[config.mk]
export PLATFORM = asap7
export DESIGN_NAME = fp_div_seq
export DESIGN_NICKNAME = d
export VERILOG_FILES = /design/src/rtl/fp_div_seq.sv
export SDC_FILE = /design/constraint.sdc
export NUM_CORES = 1
export LEC_CHECK = 0
export BUFFER_PORTS_ARGS = -buffer_cell BUFx3_ASAP7_75t_R
export CAP_MARGIN = 20
export CELL_PAD_IN_SITES_DETAIL_PLACEMENT = 0
export CELL_PAD_IN_SITES_GLOBAL_PLACEMENT = 2
export CORE_ASPECT_RATIO = 1.5
export CORE_MARGIN = 1.5
export CORE_UTILIZATION = 40
export CORNER = TC
export CTS_BUF_LIST = BUFx16f_ASAP7_75t_R
export DETAILED_ROUTE_END_ITERATION = 6
export GPL_TIMING_DRIVEN = 0
export PLACE_DENSITY = 0.86
export SYNTH_ARGS = -nofsm -noshare
export SYNTH_HDL_FRONTEND = slang
export SYNTH_SLANG_ARGS = --single-unit
[constraint.sdc]
# times in ps, capacitances in fF
create_clock -name clk -period 1450 [get_ports clk]
set_clock_uncertainty 5 [all_clocks]
set_input_delay 72.5 -clock clk [delete_from_list [all_inputs] [get_ports clk]]
set_output_delay 72.5 -clock clk [all_outputs]
set_load 1 [all_outputs]
[src/rtl/fp_div_seq.sv]
`timescale 1ns/1ps
// fp_div_seq -- sequential IEEE-754 single-precision divider.
//
// Computes fp_Z = fp_X / fp_Y with a restoring divider producing one
// quotient bit per clock, followed by a single rounding cycle.
// Subnormal operands are flushed to signed zero, and results are never
// subnormal (they flush to signed zero with udrf set).
//
// Ports:
//   clk    in   clock, all state changes on the rising edge
//   rst    in   synchronous active-high reset
//   start  in   begin a divide (only honoured while busy=0)
//   fp_X   in   [31:0] dividend
//   fp_Y   in   [31:0] divisor
//   r_mode in   [2:0] rounding: 0 RNE, 1 RTZ, 2 RDN, 3 RUP, 4 RMM, others RNE
//   busy   out  operation in progress
//   done   out  one-cycle pulse, result outputs valid
//   fp_Z   out  [31:0] quotient (held until the next done)
//   ovrf   out  overflow flag of the last result
//   udrf   out  underflow flag of the last result
module fp_div_seq (
  input  logic        clk,
  input  logic        rst,
  input  logic        start,
  input  logic [31:0] fp_X,
  input  logic [31:0] fp_Y,
  input  logic [2:0]  r_mode,
  output logic        busy,
  output logic        done,
  output logic [31:0] fp_Z,
  output logic        ovrf,
  output logic        udrf
);

  localparam logic [2:0] MODE_RNE = 3'd0;
  localparam logic [2:0] MODE_RTZ = 3'd1;
  localparam logic [2:0] MODE_RDN = 3'd2;
  localparam logic [2:0] MODE_RUP = 3'd3;
  localparam logic [2:0] MODE_RMM = 3'd4;

  typedef enum logic [1:0] {IDLE, DIV, ROUND, DONE} state_t;

  state_t             state;
  logic               sign_reg;
  logic [2:0]         mode_reg;
  logic signed [9:0]  exp_reg;
  logic [24:0]        rem_reg;
  logic [23:0]        div_reg;
  // Holds the last 25 quotient bits: the leading 1 shifts out, leaving
  // 23 fraction bits, guard and round.
  logic [24:0]        q_reg;
  logic [4:0]         cnt_reg;

  // ---------------- operand decode (used in IDLE) ----------------
  logic [7:0]  x_exp, y_exp;
  logic [22:0] x_frac, y_frac;
  logic        x_zero, y_zero, x_inf, y_inf, x_nan, y_nan;
  logic        is_nan, is_inf, is_zero, special;
  logic        sign_in;
  logic [31:0] special_z;
  logic [23:0] mx, my;
  logic        x_lt_y;
  logic [9:0]  exp_init;
  logic [24:0] rem_init;
  logic [2:0]  mode_in;

  always_comb begin
    x_exp   = fp_X[30:23];
    y_exp   = fp_Y[30:23];
    x_frac  = fp_X[22:0];
    y_frac  = fp_Y[22:0];
    x_zero  = (x_exp == 8'h00);
    y_zero  = (y_exp == 8'h00);
    x_inf   = (x_exp == 8'hFF) && (x_frac == 23'd0);
    y_inf   = (y_exp == 8'hFF) && (y_frac == 23'd0);
    x_nan   = (x_exp == 8'hFF) && (x_frac != 23'd0);
    y_nan   = (y_exp == 8'hFF) && (y_frac != 23'd0);
    sign_in = fp_X[31] ^ fp_Y[31];

    // NaN takes precedence; the inf and zero groups are then disjoint.
    is_nan  = x_nan || y_nan || (x_zero && y_zero) || (x_inf && y_inf);
    is_inf  = x_inf || y_zero;
    is_zero = x_zero || y_inf;
    special = is_nan || is_inf || is_zero;

    if (is_nan)
      special_z = 32'h7FC00000;
    else if (is_inf)
      special_z = {sign_in, 8'hFF, 23'd0};
    else
      special_z = {sign_in, 31'd0};

    mx     = {1'b1, x_frac};
    my     = {1'b1, y_frac};
    x_lt_y = (mx < my);
    // Doubling the dividend when it is the smaller mantissa keeps the
    // quotient in [1,2); the exponent compensates by one.
    exp_init = {2'b00, x_exp} - {2'b00, y_exp} + 10'd127 - {9'd0, x_lt_y};
    rem_init = x_lt_y ? {mx, 1'b0} : {1'b0, mx};

    mode_in = (r_mode > MODE_RMM) ? MODE_RNE : r_mode;
  end

  // ---------------- one restoring division step ----------------
  logic        q_bit;
  logic [24:0] rem_step;

  always_comb begin
    q_bit = (rem_reg >= {1'b0, div_reg});
    // The partial remainder is always below the divisor (< 2^24) after the
    // subtract, so the left shift cannot lose a set bit.
    rem_step = (q_bit ? (rem_reg - {1'b0, div_reg}) : rem_reg) << 1;
  end

  // ---------------- rounding ----------------
  logic              g_bit, r_bit, s_bit, lsb, inexact, inc;
  logic [22:0]       frac_sum;
  logic              carry;
  logic signed [9:0] exp_rnd;
  logic              ovf, unf, inf_sel;
  logic [31:0]       round_z;

  always_comb begin
    g_bit   = q_reg[1];
    r_bit   = q_reg[0];
    s_bit   = (rem_reg != 25'd0);
    lsb     = q_reg[2];
    inexact = g_bit | r_bit | s_bit;

    case (mode_reg)
      MODE_RTZ: inc = 1'b0;
      MODE_RDN: inc = sign_reg & inexact;
      MODE_RUP: inc = ~sign_reg & inexact;
      MODE_RMM: inc = g_bit;
      default:  inc = g_bit & (r_bit | s_bit | lsb);
    endcase

    // The hidden 1 is always set, so a carry out of the fraction means the
    // mantissa rolled over to 2.0: fraction is already zero, bump exponent.
    {carry, frac_sum} = {1'b0, q_reg[24:2]} + {23'd0, inc};
    exp_rnd = exp_reg + {9'd0, carry};

    ovf = (exp_rnd >= 10'sd255);
    unf = (exp_rnd <= 10'sd0);

    case (mode_reg)
      MODE_RTZ: inf_sel = 1'b0;
      MODE_RDN: inf_sel = sign_reg;
      MODE_RUP: inf_sel = ~sign_reg;
      default:  inf_sel = 1'b1;
    endcase

    if (ovf)
      round_z = inf_sel ? {sign_reg, 8'hFF, 23'd0} : {sign_reg, 8'hFE, 23'h7FFFFF};
    else if (unf)
      round_z = {sign_reg, 31'd0};
    else
      round_z = {sign_reg, exp_rnd[7:0], frac_sum};
  end

  // ---------------- control FSM with registered outputs ----------------
  always_ff @(posedge clk) begin
    if (rst) begin
      state    <= IDLE;
      busy     <= 1'b0;
      done     <= 1'b0;
      fp_Z     <= 32'd0;
      ovrf     <= 1'b0;
      udrf     <= 1'b0;
      sign_reg <= 1'b0;
      mode_reg <= MODE_RNE;
      exp_reg  <= '0;
      rem_reg  <= '0;
      div_reg  <= '0;
      q_reg    <= '0;
      cnt_reg  <= '0;
    end else begin
      case (state)
        IDLE: begin
          done <= 1'b0;
          if (start) begin
            busy     <= 1'b1;
            sign_reg <= sign_in;
            mode_reg <= mode_in;
            if (special) begin
              state <= DONE;
              done  <= 1'b1;
              fp_Z  <= special_z;
              ovrf  <= 1'b0;
              udrf  <= 1'b0;
            end else begin
              state   <= DIV;
              exp_reg <= exp_init;
              rem_reg <= rem_init;
              div_reg <= my;
              q_reg   <= '0;
              cnt_reg <= '0;
            end
          end
        end
        DIV: begin
          rem_reg <= rem_step;
          q_reg   <= {q_reg[23:0], q_bit};
          cnt_reg <= cnt_reg + 5'd1;
          if (cnt_reg == 5'd25)
            state <= ROUND;
        end
        ROUND: begin
          fp_Z  <= round_z;
          ovrf  <= ovf;
          udrf  <= unf;
          done  <= 1'b1;
          state <= DONE;
        end
        DONE: begin
          done  <= 1'b0;
          busy  <= 1'b0;
          state <= IDLE;
        end
        default: begin
          state <= IDLE;
          busy  <= 1'b0;
          done  <= 1'b0;
        end
      endcase
    end
  end

endmodule

==> results of run 1 <==
-- layer usage --
metal	global-route usage	routed length, um	vias up
M7	0	0	-
M6	0	0	0
M5	0.0210	65	0
M4	0.0219	240	65
M3	0.215	2040	514
M2	0.183	1290	5969
M1	-	-	4305
-- cell families after synthesis --
kind of cell | count (synthesis)
adders and majority gates | 28
AOI/OAI and AO/OA | 316
and+or+nand+nor | 396
DFF | 131
xor gates and xnor gates | 75
buffers and inverters | 212
-- worst paths after layout --
kind	startpoint	to	slack, ps	depth (start not counted)
setup / recovery	rem_reg[0]$_SDFFE_PP0P_	rem_reg[7]$_SDFFE_PP0P_	785	17
setup reg to reg	rem_reg[0]$_SDFFE_PP0P_	rem_reg[7]$_SDFFE_PP0P_	785	17
hold reg to reg	fp_Z[29]$_SDFFE_PP0P_	fp_Z[29]$_SDFFE_PP0P_	56	1
hold / removal	fp_Y[18]	div_reg[18]$_SDFFE_PP0P_	44	2
-- per-stage QoR --
step           utilization  instance area, sq um  power [mW]  instances  setup slack [ps]
3_5_place_dp         0.447                   154       0.352       1430               789
2_1_floorplan            -                   140       0.319       1158               867
6_report             0.468                   162       0.505       1462               785
4_1_cts              0.468                   162       0.506       1462               789
5_1_grt              0.468                   162       0.518       1462               774
3_3_place_gp         0.447                   154       0.351       1430               789
-- power groups by stage --
| stage | combinational (mW) | clock (mW) | sequential (mW) |
|---|---|---|---|
| after global placement | 0.211 | 0 | 0.140 |
| after CTS | 0.212 | 0.156 | 0.138 |
| after floorplan | 0.181 | 0 | 0.138 |
| after detailed placement | 0.212 | 0 | 0.140 |
| final | 0.212 | 0.155 | 0.138 |
| after global routing | 0.221 | 0.159 | 0.139 |
-- worst reg2reg max path: stages (launching register included) --
cell and delay, ps:
DFFHQNx1 67, AND2x2 33, FAx1 21, INVx1 18
FAx1 37, MAJx2 37, AO221x1 34, AO31x2 28
AO32x1 27, AO31x2 31, AO21x1 34, AO21x2 34
AOI211x1 70, BUFx3 57, OR3x1 37, XNOR2x2 28
AO222x2 41, NOR2x1 11
-- layout make-up --
| type | instances | area (sq um) | area share |
|---|---|---|---|
| Multi-Input combinational cell | 815 | 90.5 | 0.559 |
| Sequential cell | 131 | 38.2 | 0.236 |
| Timing Repair Buffer | 104 | 9.10 | 0.0562 |
| Inverter | 144 | 6.31 | 0.0390 |
| Tap cell | 168 | 4.90 | 0.0303 |
| Clock inverter | 12 | 1.09 | 0.00676 |
| Buffer | 68 | 5.31 | 0.0328 |
| Clock buffer | 20 | 6.42 | 0.0397 |
-- cell usage in the layout (no fill, tap or decap), types with 35 or more instances in the layout --
cell type	instances
INVx1	144
BUFx2	64
OA211x2	54
AO21x1	66
DFFHQNx1	131
BUFx3	105
OR3x1	106
AOI21x1	35
NOR2x1	60
OA21x2	60
AND2x2	52
XNOR2x2	61
NAND2x1	57
==> impl_results.md, run 1 <==
- Status: finished clean
- RSZ-0062 raised after global routing: false
- Clk buf depth: 2
- Iter 0 DRT Violations: 308
- Setup-failing EPs final: 0
- Combinational share of power: 0.420
- Final Hold Viols: 0
- Net switching power: 0.168 mW
- Count leader, synth: INVx1
- MaxCap Viol Count: 0
- TritonCTS clock tree: built
- Vias: roughly 11000
- H-tree depth: 4
- Drt wl/cell: approximately 2.5 um
- Die area: 474 sq um
- Die H: 25.9 um
- Cell Chain, Critical Path: AND2x2, FAx1, INVx1, FAx1, MAJx2, AO221x1, AO31x2, AO32x1, AO31x2, AO21x1, AO21x2, AOI211x1, BUFx3, OR3x1, XNOR2x2, AO222x2, NOR2x1
- Average via count per standard cell: 7.42
- Largest family of logic cells by synthesized area: compound AO/OA/AOI/OAI gates
- Post-CTS setup buffer count: 0
- Post-synthesis adder-cell area fraction: 0.0319
- Post-route DRC violation count: 0
- Standard-cell rows: 84
- Vias in the first global route: 10200
- Tot GR Track Use: 0.0923
- CP max FO: 10
- Setup TNS: 0 ps
- Clock Latency Late Sink: 62 ps
- Worst path required time: 1488 ps
- Compound-Gate Fraction of Synth Area: 0.267
- Worst Hold Class: in -> reg
- Post-synth ARST share: 0
- Layout cell share with drive strength beyond 1: 0.393
- Critical path type: reg -> reg
- Tcrit/Tclk final: 0.458
- Clock power frac: 0.307
- First-pass iteration count of the detailed router: 4
- DP Wirelength: between 2 and 3 mm
- Num CTS Buffers: 17
- Max reg flops: 32
- CP top delay family: compound AO/OA/AOI/OAI gates
- Slowest CP cell: AOI211x1
- Global route overflow: 0
- Global-route wire length before repair: between 5 and 6 mm
- Chip width: 18.3 um
- Switching Fraction: 0.333
- Xor/xnor share of the synthesized area: 0.0859
- WP buf/inv: 2
- Reg clk slew, reported paths: 13 ps
- Synth area leader: DFFHQNx1
- Lkg Pwr: 145 nW
- Largest net degree at the start of global routing: 17
- Worst path arrival time: approximately 700 ps
- ANT nets after route: 0
- CP max stage delay: around 70 ps
- Num ports: 106
- Most used DFF post-synth: DFFHQNx1
- Clock root buffer master: BUFx16f
- GPL Wtd Cong: around 0.58
- Pwr per Cell Area: 3120 nW/um^2
- Worst-Margin Slew: 141 ps
- Initial Utilization: 0.406
- Seq/Total Area, Yosys: 0.272
- Peak supply drop: 1.33 mV
- Synth-to-Final Area Change: 15.3%
- Post-layout min period: 665 ps
- Core Footprint: between 300 and 400 sq um
- Nets: 1362
- Antenna diode count: 0
- Mapped Area: 140 sq um
- CP Launch Type: flip-flop
- Commonest cells post-synth: INVx1, DFFHQNx1, OR3x1
- Headroom to the max-slew limit: 0.561
- Pint: ~0.34 mW
- Post-cts hold buffer count: 0
- Syn nets: 1239
- Simple-gate area share of the yosys netlist: 0.260
- Number of fill cells: 1922
- Main area contributors after synthesis: DFFHQNx1, XNOR2x2, OR3x1, OA211x2, INVx1
- Syn avg cell area: between 0.1 and 0.15 sq um
- Port Buffers: 104
- Unique masters post-synth: 42
- Final count of pins violating max slew: 0
- Worst Setup End Kind: flip-flop
- Syn Inst Count: 1158
- Final wirelength: 3.64 mm
- Clock sink total: 131
- Seq pwr share: 0.273
- Post-CTS Resized: 0
- #FFs+latches synth: 131
- Yosys warns: 1
- Fin Hold WS: 43.7 ps
- Area share of the largest cell type after synthesis: 0.272
- Max Freq: around 1500 MHz
(Power assumes the default switching activity.)
==> run 2: changes to the inputs <==
--- a/config.mk
+++ b/config.mk
@@ -5,18 +5,19 @@
 export SDC_FILE = /design/constraint.sdc
 export NUM_CORES = 1
 export LEC_CHECK = 0
+export ABC_AREA = 1
 export BUFFER_PORTS_ARGS = -buffer_cell BUFx3_ASAP7_75t_R
 export CAP_MARGIN = 20
 export CELL_PAD_IN_SITES_DETAIL_PLACEMENT = 0
 export CELL_PAD_IN_SITES_GLOBAL_PLACEMENT = 2
 export CORE_ASPECT_RATIO = 1.5
 export CORE_MARGIN = 1.5
-export CORE_UTILIZATION = 40
+export CORE_UTILIZATION = 35
 export CORNER = TC
 export CTS_BUF_LIST = BUFx16f_ASAP7_75t_R
 export DETAILED_ROUTE_END_ITERATION = 6
 export GPL_TIMING_DRIVEN = 0
-export PLACE_DENSITY = 0.86
+export PLACE_DENSITY = 0.81
 export SYNTH_ARGS = -nofsm -noshare
 export SYNTH_HDL_FRONTEND = slang
 export SYNTH_SLANG_ARGS = --single-unit
==> constraint.sdc (replaced) <==
# times in ps, capacitances in fF
create_clock -name clk -period 535 [get_ports clk]
set_clock_uncertainty 5 [all_clocks]
set_input_delay 26.75 -clock clk [delete_from_list [all_inputs] [get_ports clk]]
set_output_delay 26.75 -clock clk [all_outputs]
set_load 1 [all_outputs]
==> impl_results.md, run 2 <==
- Status: finished clean
- Final Hold Viols: 0
- Peak supply drop: 4.45 mV
- FF-to-FF End: rem_reg[19]$_SDFFE_PP0P_
- Hold endpoint: rem_reg[5]$_SDFFE_PP0P_
- H-tree depth: 4
- Cell Chain, Critical Path: INVx2, NOR2x1, FAx1, INVx1, FAx1, INVx1, FAx1, INVx1, NOR2x1, OA21x2, AND3x1, NOR2x1, NOR2x1, OA22x2, AO21x1, AOI21x1, NOR2x1, NOR2x1, XNOR2x2, NOR2x1, AO21x1, AOI21x1
- Fin Hold WS: between 2 and 2.5 ps
- Worst Setup End Kind: flip-flop
- Largest net degree at the start of global routing: 17
- Worst path required time: 574 ps
- Post-route DRC violation count: 0
- GPL Wtd Cong: 0.571
- Simple-gate area share of the yosys netlist: 0.240
- Fin worst setup slack: 7.65 ps
- Clock sink total: roughly 130
- Mapped Area: approximately 150 sq um
- Tot GR Track Use: 0.0825
- Pwr per Cell Area: ~7800 nW/um^2
- Num ports: 106
- Nets: 1506
- Pre-CTS setup slack: -13.7 ps
- Count leader, synth: INVx1
- RSZ-0062 raised after global routing: true
- Syn avg cell area: 0.117 sq um
- Headroom to the max-slew limit: 0.603
- Syn Inst Count: 1256
- Worst-case reg-to-reg path depth: 22
- Reg clk slew, reported paths: 13 ps
- Vias in the first global route: 10700
- Average via count per standard cell: 6.82
- Final count of pins violating max slew: 0
- Hold path depth: 3
- Clock root buffer master: BUFx16f
- Lkg Pwr: 153 nW
- Dpl cells: approximately 1500
- Final wirelength: about 3.8 mm
- Post-layout min period: 527 ps
- Post-synthesis adder-cell area fraction: 0.0161
- CP max FO: 3
- Non-Filler Instances: 1622
- Port Buffers: 104
- Max Freq: about 1900 MHz
- Antenna diode count: 0
- Worst-Margin Slew: 127 ps
- Die area: 555 sq um
- Number of fill cells: 2163
- Vias: 11100
- Standard-cell rows: a little over 90
- Tcrit/Tclk final: 0.986
- Slack of the worst reg-to-reg path: roughly 7.6 ps
- Iter 0 DRT Violations: around 160
- Most used cell, CP: NOR2x1
- Worst Hold Class: in -> reg
- Synth area leader: DFFHQNx1
- Unique masters post-synth: 44
- Post-synth ARST share: 0
- Yosys warns: 1
- Worst path arrival time: 567 ps
- Syn nets: around 1300
- Slowest CP cell: DFFHQNx1
- DP Wirelength: 3.17 mm
- Area share of the largest cell type after synthesis: 0.259
- Chip width: 19.7 um
- Clk buf depth: 2
- Num CTS Buffers: 17
- Compound-Gate Fraction of Synth Area: 0.303
- ANT nets after route: 0
- Clock Latency Late Sink: 63 ps
- Drt wl/cell: 2.33 um
- Synth-to-Final Area Change: 17.0%
- CP max stage delay: 58 ps
- Xor/xnor share of the synthesized area: 0.0763
- MaxCap Viol Count: 0
- First-pass iteration count of the detailed router: 4
- Largest family of logic cells by synthesized area: compound AO/OA/AOI/OAI gates
- Commonest non-fill, non-tap cell in the layout: INVx1
- TritonCTS clock tree: built
- #FFs+latches synth: 131
- Commonest cells post-synth: INVx1, AO21x1, DFFHQNx1
- Critical path type: reg -> reg
- Reg2reg start: rem_reg[0]$_SDFFE_PP0P_
- Commonest cells after routing, fill and taps aside: INVx1, AO21x1, DFFHQNx1
- Seq/Total Area, Yosys: 0.259
- Max reg flops: 32
- Global route overflow: 0
- Die H: 28.1 um
- Main area contributors after synthesis: DFFHQNx1, AO21x1, INVx1, AOI21x1, OA21x2
- Core Footprint: 414 sq um
- Most used DFF post-synth: DFFHQNx1
- Setup-failing EPs final: 0
- Initial Utilization: 0.355
- Worst Hold Launch: fp_X[5]
- Layout cell share with drive strength beyond 1: 0.366
- Global-route wire length before repair: 5.73 mm
- CP Launch Type: flip-flop
run 2: cell count changes after synthesis, sizes merged, moves of 17 or more:
cell | previous run | this run
OR3 | 106 | 13
AO21 | 67 | 151
INV | 144 | 218
AOI21 | 35 | 73
OA211 | 54 | 20
XNOR2 | 63 | 30
OAI21 | 21 | 52
NOR3 | 2 | 32
XOR2 | 12 | 40
AND2 | 52 | 78
OR2 | 25 | 2
AO32 | 10 | 29
OA21 | 60 | 77
run 2: worst max-delay path by stage:
| stage | from | end | slack [ps] | depth (start not counted) |
|---|---|---|---|---|
| 6_report | rem_reg[0]$_SDFFE_PP0P_ | rem_reg[19]$_SDFFE_PP0P_ | 8 | 22 |
| 5_1_grt | rem_reg[0]$_SDFFE_PP0P_ | rem_reg[19]$_SDFFE_PP0P_ | -15 | 22 |
| 4_1_cts | rem_reg[0]$_SDFFE_PP0P_ | rem_reg[19]$_SDFFE_PP0P_ | -0.5 | 22 |
| 3_5_place_dp | rem_reg[0]$_SDFFE_PP0P_ | rem_reg[19]$_SDFFE_PP0P_ | -14 | 22 |
| 3_3_place_gp | rem_reg[0]$_SDFFE_PP0P_ | rem_reg[19]$_SDFFE_PP0P_ | -15 | 22 |
| 2_1_floorplan | rem_reg[0]$_SDFFE_PP0P_ | rem_reg[19]$_SDFFE_PP0P_ | 33 | 22 |
run 2: report_power, final:
group | internal [mW] | switching, mW | total, mW
sequential | 0.334 | 0.0302 | 0.365
clock | 0.251 | 0.148 | 0.399
combinational | 0.272 | 0.301 | 0.572
run 2: worst max-delay path, delay by kind of cell, from the launching register on:
kind	cells	cell delay, ps
DFF	1	58
AOI/OAI and AO/OA	6	134
adders and majority gates	3	74
and+or+nand+nor	8	129
xor gates and xnor gates	1	32
buffers and inverters	4	77
run 2: per-layer routing:
metal	wire length, um	share of wire	up-vias	track usage
M1	-	-	4500	-
M2	1300	0.34	6092	0.153
M3	2210	0.58	395	0.203
M4	168	0.044	83	0.0155
M5	104	0.027	0	0.0209
M6	0	0	0	0
M7	0	0	-	0
run 2: cells by family (layout without fill, tap and decap cells):
group | Yosys count | count (layout)
AO/OA/AOI/OAI | 424 | 424
AND/OR/NAND/NOR | 337 | 337
buffers and inverters | 282 | 464
flip-flops | 131 | 131
XOR/XNOR | 70 | 70
adder cells (fa/ha/maj) | 12 | 12
run 2: area by class of cell:
type	count	area (sq um)	share of cell area
Buffer	64	5.93	0.0344
Clock buffer	19	6.09	0.0354
Clock inverter	13	0.977	0.00567
Tap cell	184	5.37	0.0311
Multi-Input combinational cell	843	93.5	0.543
Timing Repair Buffer	150	12.6	0.0731
Sequential cell	131	38.2	0.222
Inverter	218	9.62	0.0558
run 2: repair_timing:
item | in CTS | in global routing
hold buffers | 36 | 0
gates resized for setup | 1 | 2
pin swaps | 1 | 4
endpoints found under the setup margin | 1 | 28
hold endpoints to repair | 27 | 0
setup buffers | 2 | 8
run 2: per-stage QoR:
stage	TNS, ps	cell area [sq um]	total power [mW]	util
finish	0	172	1.34	0.416
global route	-23.3	172	1.37	0.416
CTS	-0.535	172	1.33	0.414
detailed placement	-20.6	162	0.932	0.390
global placement	-22.3	162	0.930	0.390
floorplan	0	147	0.840	-
==> run 3: changes to the inputs <==
--- a/config.mk
+++ b/config.mk
@@ -5,7 +5,7 @@
 export SDC_FILE = /design/constraint.sdc
 export NUM_CORES = 1
 export LEC_CHECK = 0
-export ABC_AREA = 1
+export ABC_AREA = 0
 export BUFFER_PORTS_ARGS = -buffer_cell BUFx3_ASAP7_75t_R
 export CAP_MARGIN = 20
 export CELL_PAD_IN_SITES_DETAIL_PLACEMENT = 0
@@ -17,7 +17,7 @@
 export CTS_BUF_LIST = BUFx16f_ASAP7_75t_R
 export DETAILED_ROUTE_END_ITERATION = 6
 export GPL_TIMING_DRIVEN = 0
-export PLACE_DENSITY = 0.81
+export PLACE_DENSITY = 0.8
 export SYNTH_ARGS = -nofsm -noshare
 export SYNTH_HDL_FRONTEND = slang
 export SYNTH_SLANG_ARGS = --single-unit
==> impl_results.md, run 3 (synthesis gave the netlist of run 1 again) <==
- Nets: approximately 1400
- ANT nets after route: 0
- Reg2reg start: div_reg[0]$_SDFFE_PP0P_
- CP max stage delay: 53 ps
- Wire length on M3: between 2 and 2.5 mm
- Post-route DRC violation count: 0
- Worst Setup End Kind: flip-flop
- Final count of pins violating max slew: 0
- DP Wirelength: 3.03 mm
- Final Hold Viols: 0
- Standard-cell rows: 90
- MaxCap Viol Count: 0
- Clock root buffer master: BUFx16f
- Setup TNS: -1129 ps
- Largest net degree at the start of global routing: 17
- Die area: 532 sq um
- Max reg flops: 32
- Layout cell share with drive strength beyond 1: 0.421
- Synth-to-Final Area Change: 20.8%
- Global-route wire length before repair: around 5.7 mm
- Fin worst setup slack: -65.8 ps
- Vias: 11300
- Vias in the first global route: about 10000
- DR WL M4: 256 um
- Port Buffers: 104
- Max Freq: 1660 MHz
- Cell Chain, Critical Path: INVx1, AND2x2, FAx1, INVx1, FAx1, INVx1, FAx1, MAJx2, MAJx2, AO21x2, OA211x2, OA31x2, AO221x1, AND5x1, OR4x1, XNOR2x2, AND2x2, XNOR2x2, AOI21x1
- CP max FO: 3
- Tot GR Track Use: 0.0851
- Commonest cells after routing, fill and taps aside: BUFx3, INVx1, DFFHQNx1
- Clock Latency Late Sink: 62 ps
- Pwr per Cell Area: 8660 nW/um^2
- Tcrit/Tclk final: 1.12
- Global route overflow: 0
- Pre-CTS setup slack: -116 ps
- Critical path type: reg -> reg
- Core Footprint: 396 sq um
- Average via count per standard cell: around 7.4
- Peak supply drop: about 5 mV
- RSZ-0062 raised after global routing: true
- Violated checks: negative setup slack
- Num ports: approximately 110
- GPL Wtd Cong: roughly 0.57
- Commonest non-fill, non-tap cell in the layout: BUFx3
- First-pass iteration count of the detailed router: 4
- H-tree depth: 4
- Antenna diode count: 0
- Worst path required time: approximately 570 ps
- Drt wl/cell: 2.48 um
- Worst path arrival time: roughly 640 ps
- Lkg Pwr: 156 nW
- Clk buf depth: 2
- CP Launch Type: flip-flop
- Layout Utilization: 0.427
- Wl on M2: roughly 1.4 mm
- TritonCTS clock tree: built
- Slowest CP cell: DFFHQNx1
- Worst Hold Launch: rst
- Num CTS Buffers: 17
- Headroom to the max-slew limit: 0.618
- Die H: 27.5 um
- Iter 0 DRT Violations: 247
- Worst Hold Class: in -> reg
- Initial Utilization: 0.354
- Post-layout min period: 601 ps
- Worst-Margin Slew: 122 ps
- Reg clk slew, reported paths: roughly 13 ps
- Critical path launch point: div_reg[0]$_SDFFE_PP0P_
- Clock sink total: approximately 130
- Setup-failing EPs final: 24
- Final wirelength: 3.79 mm
- Status: complete, but fails checks
- Chip width: ~19 um
[run 3: cell types whose count changed in the layout (fill, tap and decap cells not counted), moves of 34 or more]
cell     before  now
AO21x1      151   64
INVx1       213  143
OA211x2      20   54
BUFx3       117  151
AOI21x1      73   35
OR3x1        13  106
[run 3: power by group]
part           switching, mW  total, mW  internal, mW
combinational          0.285      0.643         0.359
sequential            0.0353      0.373         0.337
clock                  0.159      0.451         0.292
total                  0.479       1.47         0.987
[run 3: area by class of cell]
class	count	area, sq um
plain buffers	66	5.28
clock buffers	22	7.06
clock inverters	10	2.08
fillers	2105	227
inverters	144	6.31
multi-input cells	815	90.7
flip-flops and latches	131	38.2
well taps	180	5.25
repair buffers	162	14.6
[run 3: worst paths after layout]
kind / slack (ps) / depth (start not counted) / end
hold reg to reg: 56 / 1 / fp_Z[24]$_SDFFE_PP0P_
hold / removal: 6 / 3 / rem_reg[11]$_SDFFE_PP0P_
setup reg to reg: -66 / 19 / rem_reg[21]$_SDFFE_PP0P_
setup / recovery: -66 / 19 / rem_reg[21]$_SDFFE_PP0P_
[run 3: per-layer routing]
layer,vias to the layer above,share of wire,global-route usage
M3,507,0.55,0.195
M2,6274,0.36,0.173
M7,-,0,0
M5,0,0.020,0.0195
M4,58,0.067,0.0196
M1,4417,-,-
M6,0,0,0
[run 3: per-stage QoR]
step	instances	instance area, sq um	hold WS [ps]	power, mW
6_report	1530	169	6.42	1.47
5_1_grt	1530	169	7.43	1.51
4_1_cts	1510	168	1.04	1.46
3_5_place_dp	1442	155	56.9	0.956
3_3_place_gp	1442	155	56.3	0.953
2_1_floorplan	1158	140	41.2	0.865
[run 3: worst max-delay path, delay by kind of cell, from the launching register on]
| kind | cells | cell delay (ps) |
|---|---|---|
| compound gates | 5 | 146 |
| fa+ha+maj | 5 | 142 |
| simple gates | 4 | 112 |
| xor+xnor | 2 | 67 |
| buf+inv | 3 | 56 |
| flops | 1 | 53 |
[run 3: timing repair]
| action | CTS | global route |
|---|---|---|
| pin swaps | 27 | 18 |
| setup endpoints to repair | 47 | 40 |
| hold endpoints to repair | 4 | 0 |
| cloned | 2 | 1 |
| setup buffers | 31 | 21 |
| resized for setup | 19 | 2 |
| hold buffers | 4 | 0 |
